**src/rtl/chan_cfg_pkg.sv**
```systemverilog
// Shared types and length rules for the channelizer configuration sequencer.
package chan_cfg_pkg;

  typedef enum logic [2:0] {
    ST_IDLE,
    ST_HALT,
    ST_TAPS,
    ST_MASK,
    ST_FLUSH,
    ST_RUN
  } cfg_state_e;

  localparam int unsigned MASK_BITS_PER_WORD = 32;

  // Word count a config block must have in the given state; 1 elsewhere keeps compares sane.
  function automatic int unsigned exp_len(cfg_state_e st, int unsigned m, int unsigned taps);
    case (st)
      ST_TAPS: return m * taps;
      ST_MASK: return m / MASK_BITS_PER_WORD;
      default: return 1;
    endcase
  endfunction

endpackage

```
**src/rtl/axis_route1to2.sv**
```systemverilog
// Zero-latency AXI-stream demux: one source steered to one of two sinks, or swallowed when drop is set.
module axis_route1to2 #(
  parameter int DATA_W = 32
) (
  input  logic              sel,
  input  logic              en,
  input  logic              drop,
  input  logic              s_tvalid,
  output logic              s_tready,
  input  logic [DATA_W-1:0] s_tdata,
  input  logic              s_tlast,
  output logic              m0_tvalid,
  input  logic              m0_tready,
  output logic [DATA_W-1:0] m0_tdata,
  output logic              m0_tlast,
  output logic              m1_tvalid,
  input  logic              m1_tready,
  output logic [DATA_W-1:0] m1_tdata,
  output logic              m1_tlast
);

  assign m0_tvalid = s_tvalid & en & ~drop & ~sel;
  assign m1_tvalid = s_tvalid & en & ~drop & sel;
  assign m0_tdata  = s_tdata;
  assign m1_tdata  = s_tdata;
  assign m0_tlast  = s_tlast;
  assign m1_tlast  = s_tlast;

  // tvalid never looks at tready; only the backward path is muxed.
  assign s_tready = drop | (en & (sel ? m1_tready : m0_tready));

endmodule

```
**src/rtl/chan_cfg_sequencer.sv**
```systemverilog
// Steers host config into channelizer tap-reload then bin-select ports, gating samples to FFT-block boundaries.
//
// state | meaning
// IDLE  | no config, samples gated; start_i begins a config
// HALT  | samples still pass until the current FFT block completes
// TAPS  | cfg stream routed to tap reload port
// MASK  | cfg stream routed to bin select port
// FLUSH | overlong block: cfg words discarded up to tlast
// RUN   | samples pass through; start_i requests reconfiguration
module chan_cfg_sequencer
  import chan_cfg_pkg::*;
#(
  parameter int          DATA_W         = 32,
  parameter int          FFT_SIZE_WIDTH = 12,
  parameter int unsigned TAPS_PER_PHASE = 32,
  parameter int          CNT_W          = 17
) (
  input  logic                      clk,
  input  logic                      reset_n,
  input  logic [FFT_SIZE_WIDTH-1:0] fft_size,
  input  logic                      start_i,
  input  logic                      s_axis_cfg_tvalid,
  output logic                      s_axis_cfg_tready,
  input  logic [DATA_W-1:0]         s_axis_cfg_tdata,
  input  logic                      s_axis_cfg_tlast,
  output logic                      m_axis_reload_tvalid,
  input  logic                      m_axis_reload_tready,
  output logic [DATA_W-1:0]         m_axis_reload_tdata,
  output logic                      m_axis_reload_tlast,
  output logic                      m_axis_select_tvalid,
  input  logic                      m_axis_select_tready,
  output logic [DATA_W-1:0]         m_axis_select_tdata,
  output logic                      m_axis_select_tlast,
  input  logic                      s_axis_data_tvalid,
  output logic                      s_axis_data_tready,
  input  logic [DATA_W-1:0]         s_axis_data_tdata,
  output logic                      m_axis_data_tvalid,
  input  logic                      m_axis_data_tready,
  output logic [DATA_W-1:0]         m_axis_data_tdata,
  output logic                      busy_o,
  output logic                      done_o,
  output logic                      err_o
);

  localparam int SCW = FFT_SIZE_WIDTH - 1;

  cfg_state_e                state;
  logic [FFT_SIZE_WIDTH-1:0] m_reg;
  logic [FFT_SIZE_WIDTH-1:0] m_pend;
  logic [SCW-1:0]            sample_cnt;
  logic [CNT_W-1:0]          word_cnt;
  logic [CNT_W-1:0]          exp_m1;
  logic                      pass;
  logic                      data_hs;
  logic                      cfg_hs;
  logic                      at_last;
  logic                      sample_wrap;
  logic                      route_en;
  logic                      route_sel;
  logic                      route_drop;

  // HALT stops passing the moment the block boundary is reached.
  assign pass = (state == ST_RUN) || ((state == ST_HALT) && (sample_cnt != '0));

  assign m_axis_data_tvalid = pass & s_axis_data_tvalid;
  assign s_axis_data_tready = pass & m_axis_data_tready;
  assign m_axis_data_tdata  = s_axis_data_tdata;
  assign data_hs            = m_axis_data_tvalid & m_axis_data_tready;

  assign route_en   = (state == ST_TAPS) || (state == ST_MASK);
  assign route_sel  = (state == ST_MASK);
  assign route_drop = (state == ST_FLUSH);

  axis_route1to2 #(.DATA_W(DATA_W)) u_route (
    .sel       (route_sel),
    .en        (route_en),
    .drop      (route_drop),
    .s_tvalid  (s_axis_cfg_tvalid),
    .s_tready  (s_axis_cfg_tready),
    .s_tdata   (s_axis_cfg_tdata),
    .s_tlast   (s_axis_cfg_tlast),
    .m0_tvalid (m_axis_reload_tvalid),
    .m0_tready (m_axis_reload_tready),
    .m0_tdata  (m_axis_reload_tdata),
    .m0_tlast  (m_axis_reload_tlast),
    .m1_tvalid (m_axis_select_tvalid),
    .m1_tready (m_axis_select_tready),
    .m1_tdata  (m_axis_select_tdata),
    .m1_tlast  (m_axis_select_tlast)
  );

  assign cfg_hs      = s_axis_cfg_tvalid & s_axis_cfg_tready;
  assign exp_m1      = CNT_W'(exp_len(state, 32'(m_reg), TAPS_PER_PHASE) - 32'd1);
  assign at_last     = (word_cnt == exp_m1);
  assign sample_wrap = ({1'b0, sample_cnt} == (m_reg - 1'b1));

  always_ff @(posedge clk or negedge reset_n) begin
    if (!reset_n) begin
      state      <= ST_IDLE;
      m_reg      <= '0;
      m_pend     <= '0;
      sample_cnt <= '0;
      word_cnt   <= '0;
      busy_o     <= 1'b0;
      done_o     <= 1'b0;
      err_o      <= 1'b0;
    end else begin
      done_o <= 1'b0;
      if (data_hs) sample_cnt <= sample_wrap ? '0 : sample_cnt + 1'b1;

      case (state)
        ST_IDLE: begin
          if (start_i) begin
            m_reg      <= fft_size;
            err_o      <= 1'b0;
            word_cnt   <= '0;
            sample_cnt <= '0;
            busy_o     <= 1'b1;
            state      <= ST_TAPS;
          end
        end
        ST_RUN: begin
          if (start_i) begin
            err_o  <= 1'b0;
            busy_o <= 1'b1;
            m_pend <= fft_size;
            // Already on a boundary with nothing moving: no drain needed.
            if ((sample_cnt == '0) && !data_hs) begin
              m_reg <= fft_size;
              state <= ST_TAPS;
            end else begin
              state <= ST_HALT;
            end
          end
        end
        ST_HALT: begin
          if (sample_cnt == '0) begin
            m_reg <= m_pend;
            state <= ST_TAPS;
          end
        end
        ST_TAPS, ST_MASK: begin
          if (cfg_hs) begin
            if (s_axis_cfg_tlast && at_last) begin
              word_cnt   <= '0;
              sample_cnt <= '0;
              if (state == ST_TAPS) begin
                state <= ST_MASK;
              end else begin
                state  <= ST_RUN;
                busy_o <= 1'b0;
                done_o <= 1'b1;
              end
            end else if (s_axis_cfg_tlast) begin
              err_o    <= 1'b1;
              word_cnt <= '0;
              busy_o   <= 1'b0;
              state    <= ST_IDLE;
            end else if (at_last) begin
              err_o    <= 1'b1;
              word_cnt <= '0;
              state    <= ST_FLUSH;
            end else begin
              word_cnt <= word_cnt + 1'b1;
            end
          end
        end
        ST_FLUSH: begin
          if (cfg_hs && s_axis_cfg_tlast) begin
            busy_o <= 1'b0;
            state  <= ST_IDLE;
          end
        end
        default: begin
          busy_o <= 1'b0;
          state  <= ST_IDLE;
        end
      endcase
    end
  end

endmodule

```
**config.mk**
```make
export PLATFORM = ihp-sg13g2
export DESIGN_NAME = chan_cfg_sequencer
export DESIGN_NICKNAME = d
export VERILOG_FILES = /design/src/rtl/chan_cfg_pkg.sv /design/src/rtl/axis_route1to2.sv /design/src/rtl/chan_cfg_sequencer.sv
export SDC_FILE = /design/constraint.sdc
export NUM_CORES = 1
export LEC_CHECK = 0
export ABC_AREA = 1
export ABC_CLOCK_PERIOD_IN_PS = 2800
export BUFFER_PORTS_ARGS = -buffer_cell sg13g2_buf_2
export CAP_MARGIN = 20
export CORE_ASPECT_RATIO = 1.2
export CORE_MARGIN = 24
export CORE_UTILIZATION = 39
export DETAILED_ROUTE_END_ITERATION = 8
export PLACE_DENSITY_LB_ADDON = 0.1
export RECOVER_POWER = 100
export SLEW_MARGIN = 20
export SYNTH_ARGS = -nofsm -noshare
export SYNTH_HDL_FRONTEND = slang
export SYNTH_SLANG_ARGS = --single-unit
```
**constraint.sdc**
```tcl
create_clock -name clk -period 2.8 [get_ports clk]
set_clock_uncertainty 0.15 [all_clocks]
set_input_delay 0.56 -clock clk [delete_from_list [all_inputs] [get_ports clk]]
set_output_delay 0.56 -clock clk [all_outputs]
set_load 0.01 [all_outputs]
```
== After elaboration in Yosys (flattened, before gate mapping) ==
Index checks and enable logic that the tools add are counted.
Storage, ports and cells
  bits in registers: 58
  bits of input ports: 85
  output and inout port bits: 106
  logic and storage cells: 112
Operators by class
  reductions and logical operators: 21
  equal/unequal tests: 19
  muxes and demuxes: 47
  bitwise logic cells: 13
  add/subtract/negate cells: 4
Operators by type and width (number)
  $mux 17: 5
  $pmux 17 s2: 2
  $mux 11: 5
  $mux 12: 4
  $pmux 12 s3: 1
  $mux 3: 9
  $pmux 11 s2: 1
  $add 17x1->17 const B: 1
  $eq 17x17->1: 1
  $sub 17x1->17 const B: 1
  $mux 1: 16
  $pmux 3 s5: 1
  $eq 11x12->1: 1
  $reduce_and 6->1: 2
  $sub 12x1->12 const B: 1
  $add 11x1->11 const B: 1
  $logic_not 11->1: 1
  $reduce_bool 11->1: 1
  $ne 2x2->1 const B: 5
  $reduce_and 5->1: 2
  $and 1x1->1: 9
  $ne 3x3->1 const B: 3
  $eq 3x2->1 const B: 2
  $eq 3x3->1 const B: 2
  17 further kinds: 27

== Logic depth before layout (Yosys ltp) ==
Gate-level depths: netlist (run 1).
  word-level depth: 10
  mapped depth: 27
  gate-level depth less buffers: 25

== Cells and area by module ==
A second synthesis (run 1) with hierarchy kept.
Second synthesis, totals
  cell total of the unflattened synthesis: 638
  area, all modules: 7644.1 um2
By module, submodules not included
  chan_cfg_sequencer: instances 1, cells an instance 561, seq. area each 2841.4 um2, area an instance 7038.1 um2
  axis_route1to2: instances 1, cells an instance 77, seq. area each 0.0 um2, area an instance 606.0 um2

== Worst setup path after synthesis (run 1) ==
No wires, ideal clock.
  path kind: register to register
  from: register state[1]
  to: register sample_cnt[0]
  buffers on the path: 2
  cell stages (with the launch flop): 20
  path slack: 0.452 ns
  clock period less this slack: 2.348 ns
  data arrival time: 2.068 ns
  data required time: 2.520 ns
  cells stage by stage: dfrbpq_1 > buf_16 > inv_4 > nor2_2 > o21ai_1 > nor2_2 > nand4_1 > nor3_2 > nand3_1 > nor3_2 > nand3_1 > nor2_2 > nand2_2 > a21oi_2 > nand2_2 > nand2_2 > nand3_1 > o21ai_1 > buf_8 > a21oi_2
Between the ends
  longest elaborated chain between the ends: 9
  elaborated cells between the ends (all ways): 25
  classes of those cells: add/sub (1); eq/ne (6); mux (7); bitwise (5); reduce/logical (6)
Ends and longest elaborated chain
  start, declared: line chan_cfg_sequencer.sv:47  | cfg_state_e state;
  start signal, assigned: line chan_cfg_sequencer.sv:99  | state <= ST_IDLE;
  start signal, assigned: line chan_cfg_sequencer.sv:119  | state <= ST_TAPS;
  start signal, assigned: line chan_cfg_sequencer.sv:130  | state <= ST_TAPS;
  parallel branches: the longest is 8 deep, another holds $sub 17x1->17
  $pmux 11 s2 (*): line chan_cfg_sequencer.sv:111  | case (state)
  end signal, assigned: line chan_cfg_sequencer.sv:109  | if (data_hs) sample_cnt <= sample_wrap ? '0 : sample_cnt + 1'b1;
  end, declared: line chan_cfg_sequencer.sv:50  | logic [SCW-1:0] sample_cnt;
Every way passes the cells marked *.
A chain may end at the register's enable or synchronous reset.

== Final worst setup path (run 1) ==
  from: register state[2]
  to: register sample_cnt[6]
The elaborated chain is that of the path after synthesis.

==> reports/qor.yml, run 1 <==
outcome: "finished, violations left"
violations: "fanout limit"
yosysSeqAreaShare_pct: 36.33
routed_via_density: 5.795
critical_path_required_ns: 2.82
synth_cells: 652
fin_crit_ns: 2.583
wl_per_cell_um: 23.33
crit_chain: "inv_2 > nand2_2 > nor2_2 > buf_1 > a22oi_1 > inv_1 > nor3_2 > nand3_1 > nor3_2 > nand3_1 > buf_4 > nor2_2 > nand2_2 > a21oi_2 > nand2_2 > nand2_2 > nand3_1 > o21ai_1 > buf_2 > buf_1 > a21oi_2"
ctsHtreeMaxLevel: 4
largest_reg_flops: 17
fmax_ghz: 0.3872
antenna_found_initial: 0
final_cell_area_um2: 8334
hold_viol_final: 0
drive_gt1_share_pct: 13.62
grt_start_max_net_pins: 17
clkSinkCount: 58
vdd_drop_max_mv: 8.550
dr.first_iter.drc_count: 137
initial_utilization_pct: 40.07
cts_root_buf: "buf_8"
min_from: "m_pend[9]"
clock_latency_ns: 0.29
port_buffers: 30
maxSlewHeadroom_pct: 86.85
yosysUniqueCellTypes: 31
layout_commonest_cell: "nand2_1"
endpoint_kind: "register"
min_path_cells: 2
grt.overflow.total: 0
ys_seq_elements: 58
min_path_type: "register to register"
grt_pass1_wl_um: 23850
critical_path.top_delay_family: "simple AND/OR/NAND/NOR gates"
synth_top_area_share_pct: 36.33
period_share_pct: 92.23
r2r_cells: 21
taps: 0
die-area_um2: 36010
cts_buffers: 17
ff2ff_setup_slack_ns: 0.22
drv_slew: 0
core_area_um2: 19520
ys_warn_count: 1
clockBufferDepth: 2
worst_path_max_delay_cell: "dfrbpq_2"
worstPathArrival_ns: 2.61
cp-start-kind: "register"
gp_congestion: 0.4794
final_antenna_net_count: 0
r2r_end: "sample_cnt[6]"
synth_top_area_cell: "dfrbpq_1"
placed_area_um2: 7457
dp_hpwl_um: 12110
grt_usage_pct: 5.849
areaGrowthSynthToFinish_pct: 6.541
vias: 3703
p_leak_uw: 0.7318
cts_hold_buffers: 0
worst-setup-path-type: "register to register"
crit_top_cell: "nand2_2"
syn_area_per_cell_um2: 12.00
grt_pass1_vias: 3766
synthFlopType: "dfrbpq_1"
pin_count: 191
worst_slew_pin_slew_ns: 0.3298
nets: 720
netlist_area_um2: 7822
setup_viol: 0
cts_tree: "built"
syn-num-nets: 737
worstPathMaxFanout: 5
fp.dieW_um: 177.3
drt_pre_antenna_iters: 4
row_count: 40
diodes: 0
yosys-top-cells-area: "dfrbpq_1, nand2_1, buf_1, inv_1, nor2_1"
drv_cap: 0
min_to: "m_pend[9]"
final_cell_mix: "nand2_1, inv_1, dfrbpq_1"
p_per_area_nw_per_um2: 457.9
drv_fanout: 1
die-height_um: 203.1
critical_path_buf_inv_count: 6
whs_ns: 0.1401
clk_pin_slew_ns: 0.03
r2r_start: "state[2]"
wl_um: 14910
critical_path.max_stage_delay_ns: 0.21
drc: 0
==> worst max path at each step <==
stage | start | to | slack, ns | cells past startpoint
after floorplan | state[1] | sample_cnt[0] | 0.45 | 19
after global placement | state[1] | sample_cnt[6] | 0.01 | 18
after detailed placement | state[1] | sample_cnt[6] | -0.03 | 18
after CTS | state[1] | word_cnt[15] | 0.02 | 20
after global routing | state[2] | sample_cnt[6] | -0.01 | 20
final | state[2] | sample_cnt[6] | 0.22 | 21
==> Yosys cell counts (2+ instances only) <==
cell type / n
nand2_1: 138
buf_1: 107
inv_1: 77
dfrbpq_1: 58
nor2_1: 54
o21ai_1: 34
a21oi_1: 32
nand3_1: 29
xnor2_1: 26
a21oi_2: 11
nand2_2: 11
nand4_1: 11
nand3b_1: 8
nor2_2: 8
nor2b_1: 8
nand2b_1: 7
nor3_1: 4
nor3_2: 4
nor4_1: 4
and2_1: 3
inv_2: 3
a22oi_1: 2
and3_1: 2
buf_4: 2
buf_8: 2
or2_1: 2
==> cell families (layout without fill, tap and decap cells) <==
logic type	after synthesis	after routing	synth area share [%]
buf+inv	194	181	17.37
simple gates	294	294	31.34
compound gates	80	80	10.14
xor+xnor	26	26	4.825
flops	58	58	36.33
==> stage by stage <==
step           power [uW]  setup TNS [ns]  cells  util [%]  setup slack (ns)
2_1_floorplan        2374               0    652         -            0.4524
3_5_place_dp         2597         -0.1096    604     38.20          -0.02563
5_1_grt              4054        -0.02420    639     42.69          -0.01302
4_1_cts              3815               0    628     42.25           0.01864
3_3_place_gp         2599               0    604     38.20           0.01470
6_report             3816               0    639     42.69            0.2175
==> what timing repair did <==
action                     in CTS  in global routing
resized for setup               0                  6
setup endpoints to repair      11                 34
setup buffers                   1                 11
pin swaps                       1                 10
==> layout make-up <==
cell class	instances	area, um^2
fill	1273	11190
inverter	81	451.8
sequential	58	2847
clock buffer	17	749.3
clock inverter	6	32.66
timing repair buffer	77	627.8
multi-input combinational	400	3625
==> power breakdown <==
group | switching, uW | internal, uW
Sequential | 85.1 | 1310
Combinational | 755 | 464
Clock | 339 | 860
Total | 1180 | 2640
==> worst min-delay path, stage by stage (launching register included) <==
cell      delay (ns)
dfrbpq_1        0.16
inv_1           0.04
a21oi_1         0.05
==> per-layer routing <==
layer   part of all wire (%)  vias up  wire length, um  track usage, %
Metal3                    41      124             6088           8.731
Metal5                     0        -                0               0
Metal4                   3.0        0              449          0.5543
Metal2                    56     1610             8373           14.78
Metal1                     -     1969                -               -
(Power assumes the default switching activity.)
==> inputs of run 2 (changes only) <==
- REMOVE_ABC_BUFFERS: unset -> 1
==> reports/qor.yml, run 2 (synthesis results as in run 1) <==
antenna_found_initial: 0  # unchanged
outcome: "finished, violations left"  # unchanged
clk_pin_slew_ns: 0.03  # about the same
worstPathMaxFanout: 8  # was 5
critical_path_required_ns: 2.83  # was 2.82 ns
ctsHtreeMaxLevel: 4  # unchanged
clock_latency_ns: 0.31  # was 0.29 ns
clockBufferDepth: 2  # unchanged
p_comb_share_pct: 33.0  # was 31.9%
cts_tree: "built"  # unchanged
fin_crit_ns: 2.614  # was 2.583 ns
fillers: 1251  # was 1273
dr.first_iter.drc_count: 217  # was 137
nets: 725  # was 720
drv_fanout: 1  # unchanged
maxSlewHeadroom_pct: 90.01  # was 86.85%
initial_utilization_pct: 40.07  # unchanged
taps: 0  # unchanged
seqPwrFrac_pct: 36.1  # was 36.6%
rsz0062_at_grt: "true"
worst_slew_pin_slew_ns: 0.2506  # was 0.3298 ns
fmax_ghz: 0.3826  # was 0.3872 GHz
worst-setup-path-type: "register to register"  # unchanged
period_share_pct: 93.35  # was 92.23%
multiInputGateArea_um2: 3645  # was 3625 um^2
row_count: 40  # unchanged
grt_start_max_net_pins: 17  # unchanged
drv_slew: 0  # unchanged
p_per_area_nw_per_um2: 459.7  # was 457.9 nW/um^2
die-height_um: 203.1  # unchanged
grt_pass1_vias: 4085  # was 3766
power.share.clock_pct: 30.9  # was 31.4%
clkSinkCount: 58  # unchanged
drive_gt1_share_pct: 14.29  # was 13.62%
areaGrowthSynthToFinish_pct: 7.261  # was 6.541%
dp_hpwl_um: 18110  # was 12110 um
routed_via_density: 6.186  # was 5.795
cts_hold_buffers: 0  # unchanged
cts_root_buf: "buf_8"  # unchanged
final_antenna_net_count: 0  # unchanged
min_path_type: "register to register"  # unchanged
vdd_drop_max_mv: 8.397  # was 8.550 mV
grt_usage_pct: 8.392  # was 5.849%
gp_congestion: 0.4867  # was 0.4794
pin_count: 191  # unchanged
largest_reg_flops: 17  # unchanged
p_leak_uw: 0.7307  # was 0.7318 uW
grt_pass1_wl_um: 31440  # was 23850 um
wl_metal2_um: 9167  # was 8373 um
route.metal3.wl_um: 9994  # was 6088 um
cts_buffers: 17  # unchanged
final_cell_mix: "nand2_1, inv_1, dfrbpq_1"  # unchanged
cp-start-kind: "register"  # unchanged
violations: "fanout limit"  # unchanged
wl_um: 21960  # was 14910 um
vias: 3984  # was 3703
whs_ns: 0.1373  # was 0.1401 ns
port_buffers: 30  # unchanged
setup_viol: 0  # unchanged
endpoint_kind: "register"  # unchanged
fp.dieW_um: 177.3  # unchanged
intPower_uw: 2666  # was 2636 uW
wl_metal4_um: 548  # was 449 um
diodes: 0  # unchanged
layout_commonest_cell: "nand2_1"  # unchanged
drv_cap: 0  # unchanged
swShare_pct: 30.86  # was 30.91%
hold_viol_final: 0  # unchanged
switching_power_uw: 1190  # was 1179 uW
worstPathArrival_ns: 2.64  # was 2.61 ns
grt.overflow.total: 0  # unchanged
die-area_um2: 36010  # unchanged
register_area_um2: 2843  # was 2847 um^2
wl_per_cell_um: 34.09  # was 23.33 um
core_area_um2: 19520  # unchanged
finalPower_uw: 3857  # was 3816 uW
drc: 0  # unchanged
drt_pre_antenna_iters: 4  # unchanged
-- run 2: worst paths after layout --
kind | slack, ns | end | from | depth (start not counted)
min | 0.14 | m_pend[2] | m_pend[2] | 2
min in group asynchronous | 0.36 | sample_cnt[3] | reset_n | 1
min reg2reg | 0.14 | m_pend[2] | m_pend[2] | 2
max in group asynchronous | 1.33 | word_cnt[0] | reset_n | 4
max reg2reg | 0.19 | sample_cnt[6] | state[1] | 18
max | 0.19 | sample_cnt[6] | state[1] | 18
-- run 2: power by group through the flow --
| stage | clock, uW | sequential, uW | combinational (uW) |
|---|---|---|---|
| 5_1_grt | 1250 | 1410 | 1440 |
| 3_5_place_dp | 0 | 1400 | 1210 |
| 6_report | 1190 | 1390 | 1270 |
| 3_3_place_gp | 0 | 1400 | 1210 |
| 2_1_floorplan | 0 | 1380 | 861 |
| 4_1_cts | 1210 | 1390 | 1210 |
-- run 2: worst max-delay path: stages (launching register included) --
cell	delay, ns
dfrbpq_2	0.21
buf_2	0.10
nand3_1	0.07
nor2b_2	0.06
nor2_2	0.07
nand4_1	0.21
nor3_2	0.17
nand3_1	0.17
nor3_2	0.13
nand3_1	0.18
nor2_2	0.11
nand2_2	0.08
nand2_1	0.05
xnor2_1	0.13
nand3_1	0.13
o21ai_1	0.18
buf_2	0.16
buf_8	0.10
a21oi_2	0.05
-- run 2: metrics by stage --
stage          cell area, um^2  setup slack [ns]  TNS [ns]  cells  util, %
3_3_place_gp              7486           0.07260         0    608    38.35
5_1_grt                   8390          -0.01383  -0.04712    644    42.97
3_5_place_dp              7486           0.06996         0    608    38.35
2_1_floorplan             6915            0.1389         0    539        -
6_report                  8390            0.1862         0    644    42.97
4_1_cts                   8268           0.05687         0    631    42.35
-- run 2: per-layer routing --
layer / global-route usage [%] / vias up / share of wire, %
Metal1: - / 1988 / -
Metal2: 15.88 / 1777 / 42
Metal3: 14.16 / 151 / 46
Metal4: 0.2464 / 68 / 2.5
Metal5: 3.056 / - / 10
-- run 2: final cells by class --
cell class                      count  area share (%)
Sequential cell                    58           33.89
Inverter                           81           5.385
Clock buffer                       17           8.932
Clock inverter                      6          0.3893
Multi-Input combinational cell    400           43.45
Timing Repair Buffer               82           7.958
-- run 2: repair_timing --
item,4_1_cts,5_1_grt
gates resized for setup,0,12
endpoints found under the setup margin,0,33
setup buffers,0,13
==> inputs of run 3 (changes only) <==
- CTS_BUF_LIST: unset -> sg13g2_buf_16
- SLEW_MARGIN: 20 -> 10
==> reports/qor.yml, run 3 (synthesis results as in run 1) <==
endpoint_kind: "register"  # unchanged
pin_count: 191  # unchanged
row_count: 40  # unchanged
critical_path_required_ns: 2.74  # was 2.83 ns
wl_um: 21990  # was 21960 um
worstPathMaxFanout: 8  # unchanged
setup_tns_ns: 0  # unchanged
p_leak_uw: 0.7323  # was 0.7307 uW
cts_tree: "built"  # unchanged
grt.overflow.total: 0  # unchanged
grt_start_max_net_pins: 17  # unchanged
grt.busiest_layer: "Metal2"  # unchanged
taps: 0  # unchanged
drive_gt1_share_pct: 13.88  # was 14.29%
fp.dieW_um: 177.3  # unchanged
wl_per_cell_um: 34.31  # was 34.09 um
core_area_um2: 19520  # unchanged
intPower_uw: 2674  # was 2666 uW
final.setup.worst_slack_ns: 0.1712  # was 0.1862 ns
die-height_um: 203.1  # unchanged
cts_hold_buffers: 0  # unchanged
nets: 722  # was 725
metal4_usage_pct: 0.2464  # unchanged
metal3_usage_pct: 14.13  # was 14.16%
hold_viol_final: 0  # unchanged
worstPathArrival_ns: 2.57  # was 2.64 ns
violations: "fanout limit"  # unchanged
power.share.clock_pct: 31.3  # was 30.9%
p_comb_share_pct: 32.6  # was 33.0%
cts_buffers: 17  # unchanged
clock_latency_ns: 0.22  # was 0.31 ns
grt_usage_pct: 8.348  # was 8.392%
final_antenna_net_count: 0  # unchanged
final_cell_mix: "nand2_1, inv_1, dfrbpq_1"  # unchanged
placed_area_um2: 7486  # unchanged
vias: 4021  # was 3984
final_cell_area_um2: 8381  # was 8390 um^2
drc: 0  # unchanged
layout_commonest_cell: "nand2_1"  # unchanged
min_path_type: "register to register"  # unchanged
dr.first_iter.drc_count: 217  # unchanged
swShare_pct: 30.77  # was 30.86%
maxSlewHeadroom_pct: 90.00  # was 90.01%
drv_fanout: 1  # unchanged
clockBufferDepth: 2  # unchanged
drv_cap: 0  # unchanged
diodes: 0  # unchanged
grt_pass1_vias: 4089  # was 4085
routed_via_density: 6.273  # was 6.186
dp_hpwl_um: 18110  # unchanged
grt_pass1_wl_um: 31380  # was 31440 um
gp_congestion: 0.4867  # unchanged
ctsHtreeMaxLevel: 4  # unchanged
outcome: "finished, violations left"  # unchanged
port_buffers: 30  # unchanged
vdd_drop_max_mv: 8.398  # was 8.397 mV
clk_pin_slew_ns: 0.02  # was 0.03 ns
period_share_pct: 93.89  # was 93.35%
clkSinkCount: 58  # unchanged
fin_crit_ns: 2.629  # was 2.614 ns
die-area_um2: 36010  # unchanged
initial_utilization_pct: 40.07  # unchanged
fmax_ghz: 0.3804  # was 0.3826 GHz
setup_viol: 0  # unchanged
worst-setup-path-type: "register to register"  # unchanged
largest_reg_flops: 17  # unchanged
areaGrowthSynthToFinish_pct: 7.144  # was 7.261%
use_metal2_pct: 15.72  # was 15.88%
drv_slew: 0  # unchanged
preCtsSetupSlack_ns: 0.06996  # unchanged
cts_root_buf: "buf_16"  # was buf_8
seqPwrFrac_pct: 36.1  # about the same
cp-start-kind: "register"  # unchanged
antenna_found_initial: 0  # unchanged
p_per_area_nw_per_um2: 461.1  # was 459.7 nW/um^2
switching_power_uw: 1189  # was 1190 uW
drt_pre_antenna_iters: 4  # unchanged
worst_slew_pin_slew_ns: 0.2506  # about the same
[run 3: routing by layer]
layer   wire length, um  part of all wire (%)
Metal5             2256                    10
Metal4              578                   2.6
Metal3            10030                    46
Metal2             9124                    41
[run 3: power groups by stage]
stage                     logic, uW  registers (uW)  clock network, uW
after floorplan                 861            1380                  0
after global placement         1210            1400                  0
after detailed placement       1210            1400                  0
after CTS                      1210            1390               1230
after global routing           1420            1410               1260
final                          1260            1390               1210
[run 3: worst max-delay path, stage by stage, from the launching register on]
cell and delay, ns:
dfrbpq_2 0.21, buf_2 0.10, nand3_1 0.07, nor2b_2 0.06, nor2_2 0.07, nand4_1 0.21, nor3_2 0.17, nand3_1 0.17
nor3_2 0.13, nand3_1 0.18, nor2_2 0.11, nand2_2 0.08, nand2_1 0.05, xnor2_1 0.14, nand3_1 0.13, o21ai_1 0.18
buf_2 0.16, buf_8 0.10, a21oi_1 0.06
[run 3: cell type report]
cell class	instances	area, um^2
Fill cell	1247	11140
Clock inverter	6	32.66
Timing Repair Buffer	79	642.3
Clock buffer	17	771.1
Sequential cell	58	2843
Multi-Input combinational cell	400	3640
Inverter	81	451.8
[run 3: final timing paths]
kind | endpoint | startpoint | slack, ns | cells past startpoint
worst max-delay path | sample_cnt[10] | state[1] | 0.17 | 18
worst min register to register | m_pend[2] | m_pend[2] | 0.14 | 2
worst min-delay path | m_pend[2] | m_pend[2] | 0.14 | 2
worst max register to register | sample_cnt[10] | state[1] | 0.17 | 18
min in group asynchronous | sample_cnt[3] | reset_n | 0.45 | 1
max in group asynchronous | word_cnt[0] | reset_n | 1.25 | 4
[run 3: through the flow]
stage                     cells  hold slack, ns  util, %  power [uW]
after floorplan             539          0.1180        -        2237
after global placement      608          0.1266    38.35        2607
after detailed placement    608          0.1318    38.35        2610
after CTS                   631          0.1398    42.46        3833
after global routing        641          0.1523    42.93        4094
final                       641          0.1362    42.93        3864
[run 3: timing repair]
item | CTS | global route
setup buffers | 0 | 10
setup endpoints to repair | 0 | 33
gates resized for setup | 0 | 11
